<file path="src/rtl/fetch_pkg.sv">
// Shared fetch-stage types and constants: FSM states, the IF/ID entry layout and PC arithmetic.
package fetch_pkg;
    localparam int unsigned     XLEN           = 32;
    localparam logic [XLEN-1:0] PC_STEP        = 32'd4;
    localparam logic [XLEN-1:0] PC_ALIGN_MASK  = 32'hFFFF_FFFC;
    localparam logic [XLEN-1:0] NOP_INSTR_WORD = 32'h0000_0013;

    typedef enum logic [1:0] {
        BOOT,
        ISSUE,
        WAIT,
        HOLD
    } fetch_state_t;

    typedef struct packed {
        logic [XLEN-1:0] pc;
        logic [XLEN-1:0] instr;
    } if_entry_t;
endpackage

</file>
<file path="src/rtl/fetch_skid_buf.sv">
// One-entry pc/instr holding register that catches a fetch response while IF/ID is stalled.
// Loads on i_load, empties on i_clear (clear wins); contents are visible the cycle after load.
module fetch_skid_buf
    import fetch_pkg::*;
(
    input  logic      clk,
    input  logic      rst,
    input  logic      i_load,
    input  logic      i_clear,
    input  if_entry_t i_entry,
    output logic      o_valid,
    output if_entry_t o_entry
);
    logic      r_valid;
    if_entry_t r_entry;

    always_ff @(posedge clk or negedge rst) begin
        if (!rst) begin
            r_valid <= 1'b0;
            r_entry <= '0;
        end else if (i_clear) begin
            r_valid <= 1'b0;
        end else if (i_load) begin
            r_valid <= 1'b1;
            r_entry <= i_entry;
        end
    end

    assign o_valid = r_valid;
    assign o_entry = r_entry;
endmodule

</file>
<file path="src/rtl/fetch_ctrl.sv">
// Fetch sequencer: boot delay, one outstanding imem request, redirect squashing, IF/ID register + skid.
// Two cycles per instruction at 1-cycle memory latency; stall holds IF/ID and parks fetch in HOLD.
module fetch_ctrl
    import fetch_pkg::*;
#(
    parameter logic [XLEN-1:0] RESET_PC   = 32'h0000_0000,
    parameter int unsigned     BOOT_DELAY = 4,
    parameter logic [XLEN-1:0] NOP_INSTR  = NOP_INSTR_WORD
) (
    input  logic            clk,
    input  logic            rst,
    input  logic            stall_in,
    input  logic            jump_en,
    input  logic [XLEN-1:0] pc_jump_addr,
    output logic            imem_req,
    output logic [XLEN-1:0] imem_addr,
    input  logic [XLEN-1:0] imem_rdata,
    input  logic            imem_rvalid,
    output logic            if_valid,
    output logic [XLEN-1:0] if_pc,
    output logic [XLEN-1:0] if_instr
);
    localparam int unsigned    BCW       = (BOOT_DELAY < 1) ? 1 : $clog2(BOOT_DELAY + 1);
    localparam logic [BCW-1:0] BOOT_LAST = BCW'(BOOT_DELAY);

    fetch_state_t    r_state, w_state_nxt;
    logic [BCW-1:0]  r_boot_cnt;
    logic [XLEN-1:0] r_fetch_pc;
    logic            r_pending, w_pending_nxt;
    logic            r_discard, w_discard_nxt;
    logic            r_if_valid;
    logic [XLEN-1:0] r_if_pc, r_if_instr;

    logic            w_consume, w_out_free, w_rsp;
    logic            w_req, w_out_load, w_out_unskid, w_skid_load, w_pc_inc;
    logic            w_skid_vld;
    if_entry_t       w_rsp_entry, w_skid_entry;

    assign w_consume   = r_if_valid & ~stall_in;
    assign w_out_free  = ~r_if_valid | w_consume;
    // A response only counts against a request this controller actually issued.
    assign w_rsp       = imem_rvalid & r_pending;
    assign w_rsp_entry = '{pc: r_fetch_pc, instr: imem_rdata};

    always_ff @(posedge clk or negedge rst) begin
        if (!rst) r_state <= BOOT;
        else      r_state <= w_state_nxt;
    end

    always_comb begin
        w_state_nxt   = r_state;
        w_req         = 1'b0;
        w_out_load    = 1'b0;
        w_out_unskid  = 1'b0;
        w_skid_load   = 1'b0;
        w_pc_inc      = 1'b0;
        w_pending_nxt = w_rsp ? 1'b0 : r_pending;
        w_discard_nxt = r_discard;
        unique case (r_state)
            BOOT: begin
                if (r_boot_cnt == BOOT_LAST) w_state_nxt = ISSUE;
            end
            ISSUE: begin
                w_req         = 1'b1;
                w_pending_nxt = 1'b1;
                w_state_nxt   = WAIT;
                if (jump_en) w_discard_nxt = 1'b1;
            end
            WAIT: begin
                if (jump_en) begin
                    if (w_rsp) begin
                        w_discard_nxt = 1'b0;
                        w_state_nxt   = ISSUE;
                    end else if (r_pending) begin
                        w_discard_nxt = 1'b1;
                    end else begin
                        w_state_nxt   = ISSUE;
                    end
                end else if (w_rsp) begin
                    w_pc_inc = ~r_discard;
                    if (r_discard) begin
                        w_discard_nxt = 1'b0;
                        w_state_nxt   = ISSUE;
                    end else if (w_out_free) begin
                        w_out_load  = 1'b1;
                        w_state_nxt = ISSUE;
                    end else begin
                        w_skid_load = 1'b1;
                        w_state_nxt = HOLD;
                    end
                end
            end
            HOLD: begin
                if (jump_en) begin
                    w_state_nxt = ISSUE;
                end else if (w_consume && w_skid_vld) begin
                    w_out_unskid = 1'b1;
                    w_state_nxt  = ISSUE;
                end
            end
            default: w_state_nxt = BOOT;
        endcase
    end

    always_ff @(posedge clk or negedge rst) begin
        if (!rst) begin
            r_boot_cnt <= '0;
            r_fetch_pc <= RESET_PC;
            r_pending  <= 1'b0;
            r_discard  <= 1'b0;
        end else begin
            if (r_state == BOOT) r_boot_cnt <= r_boot_cnt + BCW'(1);
            r_pending <= w_pending_nxt;
            r_discard <= w_discard_nxt;
            if (jump_en)       r_fetch_pc <= pc_jump_addr & PC_ALIGN_MASK;
            else if (w_pc_inc) r_fetch_pc <= r_fetch_pc + PC_STEP;
        end
    end

    // IF/ID register: a redirect flushes it, otherwise it refills from memory or skid, or drains.
    always_ff @(posedge clk or negedge rst) begin
        if (!rst) begin
            r_if_valid <= 1'b0;
            r_if_pc    <= RESET_PC;
            r_if_instr <= NOP_INSTR;
        end else if (jump_en) begin
            r_if_valid <= 1'b0;
            r_if_instr <= NOP_INSTR;
        end else if (w_out_load) begin
            r_if_valid <= 1'b1;
            r_if_pc    <= r_fetch_pc;
            r_if_instr <= imem_rdata;
        end else if (w_out_unskid) begin
            r_if_valid <= 1'b1;
            r_if_pc    <= w_skid_entry.pc;
            r_if_instr <= w_skid_entry.instr;
        end else if (w_consume) begin
            r_if_valid <= 1'b0;
            r_if_instr <= NOP_INSTR;
        end
    end

    fetch_skid_buf u_skid (
        .clk     (clk),
        .rst     (rst),
        .i_load  (w_skid_load),
        .i_clear (jump_en | w_out_unskid),
        .i_entry (w_rsp_entry),
        .o_valid (w_skid_vld),
        .o_entry (w_skid_entry)
    );

    assign imem_req  = w_req;
    assign imem_addr = r_fetch_pc;
    assign if_valid  = r_if_valid;
    assign if_pc     = r_if_pc;
    assign if_instr  = r_if_instr;
endmodule

</file>
<file path="config.mk">
export PLATFORM = asap7
export DESIGN_NAME = fetch_ctrl
export DESIGN_NICKNAME = d
export VERILOG_FILES = /design/src/rtl/fetch_pkg.sv /design/src/rtl/fetch_skid_buf.sv /design/src/rtl/fetch_ctrl.sv
export SDC_FILE = /design/constraint.sdc
export NUM_CORES = 1
export LEC_CHECK = 0
export ABC_AREA = 0
export BUFFER_PORTS_ARGS = -buffer_cell BUFx2_ASAP7_75t_R
export CORE_MARGIN = 2
export CORE_UTILIZATION = 52
export CORNER = TC
export DETAILED_ROUTE_END_ITERATION = 7
export PLACE_DENSITY = 0.83
export SLEW_MARGIN = 30
export SYNTH_ARGS = -nofsm -noshare
export SYNTH_HDL_FRONTEND = slang
export SYNTH_SLANG_ARGS = --single-unit
</file>
<file path="constraint.sdc">
# times in ps, capacitances in fF
create_clock -name clk -period 250 [get_ports clk]
set_input_delay 62.5 -clock clk [delete_from_list [all_inputs] [get_ports clk]]
set_output_delay 62.5 -clock clk [all_outputs]
set_load 2 [all_outputs]
</file>
==> impl_metrics.env, run 1 <==
export IMPL_nets=1492
export IMPL_fin_ws_ps=-59.2
export IMPL_r2r_start="r_state[1]$_DFFE_PN0P_"
export IMPL_ff2ff_path_depth=9
export IMPL_synth_area_um2=124
export IMPL_core_um2=232
export IMPL_power_internal_mw=1.55
export IMPL_postSynth_asyncResetShare_pct=100
export IMPL_hp_class="in2reg"
export IMPL_drc=0
export IMPL_layout_drive_gt1_share_pct=47.9
export IMPL_hp_start="imem_rdata[1]"
export IMPL_synth_seq_area_share_pct=50.0
export IMPL_pwr_share_comb_pct=39.7
export IMPL_via_per_inst=7.83
export IMPL_p_sw_uw=828
export IMPL_ys_types=42
export IMPL_holdPathStages=3
export IMPL_rsz0062_at_grt="yes"
export IMPL_m2_length_um=1190
export IMPL_ys_ff_latch=163
export IMPL_grtUsageTotal_pct=11.9
export IMPL_ioPinCount=167
export IMPL_outcome="complete, but fails checks"
export IMPL_syn_to_final_growth_pct=52.9
export IMPL_postSynthAreaPerCell_um2=0.154
export IMPL_cp_common_cell="BUFx6f"
export IMPL_relSlewSlack_pct=48.6
export IMPL_powerDensity_nw_per_um2=12600
export IMPL_seqPwrFrac_pct=32.6
export IMPL_path_cells="BUFx3 -> BUFx6f -> NOR2x2 -> BUFx6f -> AND3x4 -> BUFx6f -> NAND2x2 -> BUFx16f -> AO21x1"
export IMPL_layout_commonest_cell="BUFx3"
export IMPL_p_leak_nw=186
export IMPL_synth_flop_cell="DFFASRHQNx1"
export IMPL_slowest_stage="DFFASRHQNx1"
export IMPL_crit_start="r_state[1]$_DFFE_PN0P_"
export IMPL_irDropWorstVdd_mv=5.19
export IMPL_grt_overflow=0
export IMPL_hold_viol_final=0
export IMPL_die_height_um=19.4
export IMPL_port_buffer_count=160
export IMPL_end_kind="register"
export IMPL_hold_path_end="if_instr[1]$_DFFE_PN1P_"
export IMPL_design_area_um2=189
export IMPL_r2r_end="u_skid.o_entry[25]$_DFFE_PN0P_"
export IMPL_clk_path_buf_depth=2
export IMPL_final_cell_mix="BUFx3 (279), DFFASRHQNx1 (163), TIEHIx1 (163)"
export IMPL_ant_nets=0
export IMPL_m4WireLength_um=771
export IMPL_place_area_um2=153
export IMPL_start_util_pct=53.3
export IMPL_wl_um=4440
export IMPL_fin_crit_ps=309
export IMPL_worst_slew_pin_slew_ps=165
export IMPL_worst_setup_path_start_kind="register"
export IMPL_post_dp_hpwl_um=2310
export IMPL_max_stage_delay_ps=64
export IMPL_cp_data_required_time_ps=316
export IMPL_max_cap_violations=0
export IMPL_htreeDepth=4
export IMPL_failed_checks="setup timing"
export IMPL_wl_per_cell_um=2.87
export IMPL_die_x_um=19.4
export IMPL_clk_pin_slew_ps=18
export IMPL_placedCellCount=1294
export IMPL_max_freq_ghz=3.23
export IMPL_cts_tree="done"
export IMPL_crit_fanout=6
export IMPL_dieArea_um2=377
export IMPL_grt_pass1_vias=9954
export IMPL_wl_m3_um=2280
export IMPL_finalSetupViolCount=195
export IMPL_slew_violations=0
export IMPL_clkPwrFrac_pct=27.7
export IMPL_n_antenna_cell=0
export IMPL_ys_warn_count=1
export IMPL_cts_buffers=17
export IMPL_grt_start_max_net_pins=97
export IMPL_rows=56
export IMPL_firstDrtPassIters=4
export IMPL_nFillCells=747
export IMPL_finalCritPeriodShare_pct=124
export IMPL_drtIter0Drc=480
export IMPL_swShare_pct=34.8
export IMPL_cts_sinks=163
export IMPL_place_congestion=0.589
export IMPL_cts_root_buf="BUFx4"
export IMPL_seq_area_um2=61.8
export IMPL_multiInputGateArea_um2=52.3
export IMPL_grt_pass1_wl_um=5770
export IMPL_critPathArrivalTime_ps=375
export IMPL_r2r_slack_ps=-59
export IMPL_path_class="reg2reg"
export IMPL_finalPower_mw=2.38
export IMPL_syn_inst=802
export IMPL_insertion_delay_ps=90
export IMPL_vias=12100
export IMPL_clock_skew_ps=8.98
export IMPL_layout_cells_non_filler=1547
## cells in the mapped netlist (8+ instances only)
cell         count  area, um^2
AND2x2          17        1.49
AND3x1          69        6.04
AND5x1           9        1.05
AO21x1          44        3.85
AO221x1         31        4.52
AO222x2         29        5.07
AOI21x1         36        4.20
BUFx2           50        3.65
BUFx3            8       0.700
BUFx6f           9        1.31
DFFASRHQNx1    163        61.8
INVx1          138        6.04
NAND2x1         17        1.49
NOR2x1          41        3.59
NOR3x1           9        1.44
OA221x2          8        1.87
OR2x2           12        1.05
OR3x1           18        1.57
OR4x1           19        1.94
OR5x1           12        1.40
## how the worst max path moves through the flow
| stage | to | slack, ps | cells past startpoint |
|---|---|---|---|
| detailed placement | imem_addr[28]$_DFFE_PN0P_ | -41 | 5 |
| finish | u_skid.o_entry[25]$_DFFE_PN0P_ | -59 | 9 |
| global route | imem_req | -65 | 5 |
| global placement | imem_addr[18]$_DFFE_PN0P_ | -38 | 5 |
| CTS | imem_req | -47 | 5 |
| floorplan | imem_addr[27]$_DFFE_PN0P_ | -24 | 6 |
## logic make-up after synthesis
kind of cell,count (synthesis),synth area share (%)
simple gates,232,17.8
flops,163,50.0
compound gates,193,21.8
other cells,2,0.0708
xor+xnor,6,0.778
buf+inv,206,9.55
## metal layers
| metal | vias to the layer above | share of wire, % | global-route usage, % |
|---|---|---|---|
| M5 | 12 | 4.3 | 3.16 |
| M7 | - | 0.14 | 0.0743 |
| M1 | 3899 | - | - |
| M3 | 1546 | 51 | 24.8 |
| M6 | 4 | 0.090 | 0.0319 |
| M2 | 6436 | 27 | 25.9 |
| M4 | 222 | 17 | 4.08 |
## per-stage QoR
stage / utilization (%) / hold slack (ps) / setup slack [ps] / setup TNS (ps)
floorplan: - / 35.8 / -24.4 / -1009
global placement: 65.8 / 57.1 / -38.3 / -1827
finish: 81.5 / 2.82 / -59.2 / -7801
CTS: 76.1 / 0.313 / -47.2 / -5705
global route: 81.5 / 0.0857 / -64.6 / -8969
detailed placement: 65.8 / 57.6 / -40.9 / -1844
## state kept, by name, summed over array words and instances (netlist names)
signal and cells:
r_state 2, r_boot_cnt 3, u_skid.o_entry 62, if_instr 32
r_discard 1, if_valid 1, r_pending 1, imem_addr 30
if_pc 30, u_skid.o_valid 1
## repair_timing
item | 4_1_cts | 5_1_grt
hold buffers | 8 | 28
gates cloned | 26 | 4
endpoints found under the hold margin | 9 | 28
setup buffers | 91 | 76
gates resized for setup | 213 | 118
pin swaps | 40 | 58
setup endpoints to repair | 186 | 251
## area by class of cell
class | count | share of cell area [%]
clock inverters | 13 | 0.679
inverters | 138 | 3.60
flip-flops and latches | 163 | 32.7
repair buffers | 503 | 27.9
tie cells | 167 | 3.87
multi-input cells | 433 | 27.7
well taps | 112 | 1.73
clock buffers | 18 | 1.87
## power by group through the flow
stage               clock network, mW  registers [mW]  logic [mW]
global placement                    0           0.789       0.635
floorplan                           0           0.794       0.383
global route                    0.681           0.779       0.969
finish                          0.660           0.776       0.943
CTS                             0.649           0.772       0.789
detailed placement                  0           0.790       0.643
## worst max-delay path, delay by kind of cell (launching register included)
kind	cells	cell delay, ps
compound gates	1	21
buf+inv	5	119
flops	1	64
simple gates	3	76
Note: power is estimated with default switching activity, not from simulation.
==> run 2: changes to the inputs <==
--- a/config.mk
+++ b/config.mk
@@ -12,6 +12,7 @@
 export CORNER = TC
 export DETAILED_ROUTE_END_ITERATION = 7
 export PLACE_DENSITY = 0.83
+export REMOVE_ABC_BUFFERS = 1
 export SLEW_MARGIN = 30
 export SYNTH_ARGS = -nofsm -noshare
 export SYNTH_HDL_FRONTEND = slang
==> impl_metrics.env, run 2 (synthesized netlist as in run 1, its figures left out) <==
export IMPL_outcome="complete, but fails checks"
export IMPL_failed_checks="setup timing"
export IMPL_core_um2=232
export IMPL_grt_pass1_vias=10000
export IMPL_dieArea_um2=377
export IMPL_design_area_um2=183
export IMPL_place_congestion=0.583
export IMPL_relSlewSlack_pct=59.0
export IMPL_rsz0062_at_grt="yes"
export IMPL_hp_class="in2reg"
export IMPL_htreeDepth=4
export IMPL_finalCritPeriodShare_pct=117
export IMPL_fin_ws_ps=-42.1
export IMPL_insertion_delay_ps=88
export IMPL_nets=1442
export IMPL_wl_per_cell_um=2.76
export IMPL_grt_start_max_net_pins=48
export IMPL_via_per_inst=7.63
export IMPL_clkPwrFrac_pct=29.8
export IMPL_post_dp_hpwl_um=2390
export IMPL_port_buffer_count=160
export IMPL_place_area_um2=153
export IMPL_r2r_slack_ps=-42
export IMPL_end_kind="register"
export IMPL_hold_path_end="if_instr[30]$_DFFE_PN0P_"
export IMPL_cts_root_buf="BUFx4"
export IMPL_ant_nets=0
export IMPL_r2r_start="r_state[1]$_DFFE_PN0P_"
export IMPL_final_cell_mix="BUFx3 (258), DFFASRHQNx1 (163), TIEHIx1 (163)"
export IMPL_fin_util_pct=78.8
export IMPL_cts_buffers=17
export IMPL_grt_pass1_wl_um=5870
export IMPL_fin_crit_ps=292
export IMPL_worst_setup_path_start_kind="register"
export IMPL_cp_data_required_time_ps=328
export IMPL_hp_start="imem_rdata[30]"
export IMPL_clock_skew_ps=7.58
export IMPL_place_worst_setup_slack_ps=-27.1
export IMPL_n_antenna_cell=0
export IMPL_use_m4_pct=4.32
export IMPL_clk_path_buf_depth=2
export IMPL_irDropWorstVdd_mv=5.29
export IMPL_ioPinCount=167
export IMPL_p_leak_nw=169
export IMPL_grt_overflow=0
export IMPL_critPathArrivalTime_ps=370
export IMPL_path_class="reg2reg"
export IMPL_vias=11400
export IMPL_finalSetupTns_ps=-5067
export IMPL_use_m3_pct=25.7
export IMPL_cts_tree="done"
export IMPL_drc=0
export IMPL_hold_viol_final=0
export IMPL_hold_ws_ps=2.13
export IMPL_syn_to_final_growth_pct=47.9
export IMPL_ff2ff_path_depth=6
export IMPL_seqPwrFrac_pct=33.4
export IMPL_drtIter0Drc=401
export IMPL_layout_commonest_cell="BUFx3"
export IMPL_powerDensity_nw_per_um2=12800
export IMPL_r2r_end="if_instr[15]$_DFFE_PN0P_"
export IMPL_die_height_um=19.4
export IMPL_die_x_um=19.4
export IMPL_largest_reg_flops=62
export IMPL_max_cap_violations=0
export IMPL_wl_um=4140
export IMPL_p_sw_uw=806
export IMPL_power_internal_mw=1.53
export IMPL_slew_violations=0
export IMPL_swShare_pct=34.5
export IMPL_grt_busiest_layer="M2"
export IMPL_rows=56
export IMPL_worst_slew_pin_slew_ps=131
export IMPL_finalSetupViolCount=189
export IMPL_crit_fanout=22
export IMPL_cts_sinks=163
export IMPL_clk_pin_slew_ps=19
export IMPL_max_freq_ghz=3.42
export IMPL_grtUsagem2_pct=26.3
export IMPL_start_util_pct=53.3
export IMPL_grtUsageTotal_pct=12.2
export IMPL_pwr_share_comb_pct=36.8
export IMPL_holdPathStages=2
export IMPL_layout_drive_gt1_share_pct=45.5
export IMPL_firstDrtPassIters=4
-- run 2: layout make-up --
cell class,instances,area [um^2]
Sequential cell,163,61.8
Multi-Input combinational cell,431,51.1
Fill cell,860,49.1
Timing Repair Buffer,455,46.3
Tie cell,167,7.30
Inverter,138,6.77
Clock buffer,19,3.78
Tap cell,112,3.27
Clock inverter,13,2.43
-- run 2: worst max-delay path by stage --
stage | startpoint | to | slack [ps]
floorplan | jump_en | u_skid.o_entry[20]$_DFFE_PN0P_ | -474
global placement | r_state[1]$_DFFE_PN0P_ | imem_addr[29]$_DFFE_PN0P_ | -18
detailed placement | r_state[1]$_DFFE_PN0P_ | if_pc[12]$_DFFE_PN0P_ | -27
CTS | imem_addr[16]$_DFFE_PN0P_ | imem_addr[16] | -34
global route | r_state[1]$_DFFE_PN0P_ | imem_req | -46
finish | r_state[1]$_DFFE_PN0P_ | if_instr[15]$_DFFE_PN0P_ | -42
-- run 2: what timing repair did --
action,in CTS,in global routing
hold endpoints to repair,41,11
pin swaps,59,50
gates cloned,15,4
resized for setup,198,73
setup endpoints to repair,186,242
hold buffers,4,10
setup buffers,85,59
-- run 2: power groups by stage --
stage | logic, mW | registers (mW) | clock network [mW]
2_1_floorplan | 0.335 | 0.805 | 0
3_3_place_gp | 0.613 | 0.791 | 0
3_5_place_dp | 0.621 | 0.793 | 0
4_1_cts | 0.751 | 0.775 | 0.689
5_1_grt | 0.889 | 0.782 | 0.718
6_report | 0.859 | 0.779 | 0.695
-- run 2: metrics by stage --
step	std cells	power [mW]
finish	1498	2.33
global route	1498	2.39
CTS	1432	2.21
detailed placement	1297	1.41
global placement	1297	1.40
floorplan	899	1.14
-- run 2: routing by layer --
metal | vias to the layer above | routed length, um
M7 | - | 0
M6 | 0 | 0
M5 | 2 | 147
M4 | 173 | 709
M3 | 1365 | 2100
M2 | 6086 | 1180
M1 | 3797 | -
-- run 2: critical path, cell delays in order (launching register included) --
cell,delay [ps]
DFFASRHQNx1,64
BUFx3,27
OR2x2,25
OR3x2,42
OA211x2,45
BUFx12f,26
AO222x2,45
==> run 3: changes to the inputs <==
--- a/config.mk
+++ b/config.mk
@@ -13,6 +13,7 @@
 export DETAILED_ROUTE_END_ITERATION = 7
 export PLACE_DENSITY = 0.83
 export REMOVE_ABC_BUFFERS = 1
+export SKIP_LAST_GASP = 1
 export SLEW_MARGIN = 30
 export SYNTH_ARGS = -nofsm -noshare
 export SYNTH_HDL_FRONTEND = slang
==> impl_metrics.env, run 3 (synthesized netlist as in run 1, its figures left out) <==
export IMPL_finalCritPeriodShare_pct=118
export IMPL_power_internal_mw=1.52
export IMPL_failed_checks="setup timing"
export IMPL_layout_drive_gt1_share_pct=45.5
export IMPL_grt_overflow=0
export IMPL_end_kind="register"
export IMPL_placedCellCount=1297
export IMPL_finalSetupViolCount=188
export IMPL_layout_commonest_cell="BUFx3"
export IMPL_cts_tree="done"
export IMPL_r2r_start="r_state[1]$_DFFE_PN0P_"
export IMPL_grtUsageTotal_pct=12.1
export IMPL_drc=0
export IMPL_cts_root_buf="BUFx4"
export IMPL_syn_to_final_growth_pct=47.6
export IMPL_ant_nets=0
export IMPL_pwr_share_comb_pct=36.5
export IMPL_layout_cells_non_filler=1495
export IMPL_insertion_delay_ps=85
export IMPL_clk_path_buf_depth=2
export IMPL_post_dp_hpwl_um=2390
export IMPL_firstDrtPassIters=4
export IMPL_cp_data_required_time_ps=326
export IMPL_slew_violations=0
export IMPL_grt_pass1_wl_um=5810
export IMPL_relSlewSlack_pct=54.6
export IMPL_wl_per_cell_um=2.82
export IMPL_final_cell_mix="BUFx3 (254), DFFASRHQNx1 (163), TIEHIx1 (163)"
export IMPL_m2_length_um=1160
export IMPL_max_stage_delay_ps=65
export IMPL_p_sw_uw=806
export IMPL_fin_crit_ps=296
export IMPL_via_per_inst=7.73
export IMPL_crit_end="if_instr[2]$_DFFE_PN0P_"
export IMPL_wl_um=4220
export IMPL_finalSetupTns_ps=-5505
export IMPL_worst_setup_path_start_kind="register"
export IMPL_m4WireLength_um=709
export IMPL_cts_sinks=163
export IMPL_hold_viol_final=0
export IMPL_critPathArrivalTime_ps=372
export IMPL_outcome="complete, but fails checks"
export IMPL_htreeDepth=4
export IMPL_clkPwrFrac_pct=29.9
export IMPL_critical_path_depth=6
export IMPL_rsz0062_at_grt="yes"
export IMPL_hp_class="in2reg"
export IMPL_hold_ws_ps=5.08
export IMPL_vias=11600
export IMPL_clock_skew_ps=5.76
export IMPL_worst_slew_pin_slew_ps=145
export IMPL_slowest_stage="DFFASRHQNx1"
export IMPL_rows=56
export IMPL_ff2ff_path_depth=6
export IMPL_cts_buffers=17
export IMPL_crit_start="r_state[1]$_DFFE_PN0P_"
export IMPL_nets=1439
export IMPL_grt_start_max_net_pins=48
export IMPL_seqPwrFrac_pct=33.5
export IMPL_grt_pass1_vias=9987
export IMPL_crit_fanout=22
export IMPL_core_um2=232
export IMPL_nFillCells=862
export IMPL_dieArea_um2=377
export IMPL_drtIter0Drc=402
export IMPL_swShare_pct=34.7
export IMPL_largest_reg_flops=62
export IMPL_n_antenna_cell=0
export IMPL_clk_pin_slew_ps=18
export IMPL_p_leak_nw=169
export IMPL_crit_family="compound AO/OA/AOI/OAI gates"
export IMPL_r2r_end="if_instr[2]$_DFFE_PN0P_"
export IMPL_path_cells="BUFx3 -> OR2x2 -> OR3x2 -> OA211x2 -> BUFx12f -> AO222x2"
export IMPL_path_class="reg2reg"
export IMPL_port_buffer_count=160
export IMPL_start_util_pct=53.3
export IMPL_powerDensity_nw_per_um2=12700
export IMPL_die_height_um=19.4
export IMPL_ioPinCount=167
export IMPL_r2r_slack_ps=-46
export IMPL_fin_ws_ps=-46.1
export IMPL_crit_buf_inv=2
export IMPL_irDropWorstVdd_mv=5.14
export IMPL_die_x_um=19.4
export IMPL_place_congestion=0.583
export IMPL_wl_m3_um=2130
export IMPL_max_freq_ghz=3.38
export IMPL_max_cap_violations=0
-- run 3: cell types whose count changed in the layout (fill, tap and decap cells not counted), sizes merged --
cell,change
BUF,-3
-- run 3: final cells by class --
cell class | instances | area [um^2] | share of cell area [%]
clock inverter | 13 | 2.43 | 1.33
multi-input combinational | 431 | 51.1 | 28.0
tie | 167 | 7.30 | 4.00
tap | 112 | 3.27 | 1.79
sequential | 163 | 61.8 | 33.9
inverter | 138 | 6.77 | 3.71
clock buffer | 19 | 3.78 | 2.07
timing repair buffer | 452 | 46.1 | 25.2
-- run 3: layer usage --
layer	track usage, %	up-vias	share of wire [%]
M7	0	-	0.071
M6	0	2	0.047
M5	3.47	7	4.9
M4	4.57	196	17
M3	24.9	1437	51
M2	26.0	6118	28
M1	-	3791	-
-- run 3: worst min-delay path by stage --
stage | endpoint | depth (start not counted) | startpoint | slack [ps]
detailed placement | u_skid.o_entry[0]$_DFFE_PN0P_ | 1 | u_skid.o_entry[0]$_DFFE_PN0P_ | 58
global placement | u_skid.o_entry[1]$_DFFE_PN0P_ | 1 | u_skid.o_entry[1]$_DFFE_PN0P_ | 57
CTS | u_skid.o_entry[20]$_DFFE_PN0P_ | 2 | imem_rdata[20] | 1
global route | imem_addr[9]$_DFFE_PN0P_ | 3 | pc_jump_addr[9] | 2
floorplan | if_instr[0]$_DFFE_PN1P_ | 0 | rst | 36
finish | imem_addr[9]$_DFFE_PN0P_ | 3 | pc_jump_addr[9] | 5
-- run 3: worst min-delay path, delay by kind of cell --
kind | cells | cell delay (ps)
AO/OA/AOI/OAI | 1 | 18
buffers and inverters | 2 | 23
-- run 3: what timing repair did --
action,CTS,global route
setup buffers,85,57
gates cloned,15,1
pin swaps,39,70
endpoints found under the hold margin,41,12
resized for setup,195,76
hold buffers,4,12
setup endpoints to repair,186,241
-- run 3: per-stage QoR --
step	total power [mW]	worst slack, ps	instance area [um^2]	util [%]
after floorplan	1.14	-474	125	-
after global placement	1.40	-18.2	153	65.8
after detailed placement	1.41	-27.1	153	65.8
after CTS	2.21	-34.3	175	75.4
after global routing	2.37	-47.1	182	78.7
final	2.32	-46.1	182	78.7
-- run 3: power by group through the flow --
stage	sequential (mW)	combinational [mW]	clock [mW]
2_1_floorplan	0.805	0.335	0
3_3_place_gp	0.791	0.613	0
3_5_place_dp	0.793	0.621	0
4_1_cts	0.775	0.750	0.689
5_1_grt	0.781	0.877	0.717
6_report	0.778	0.849	0.695
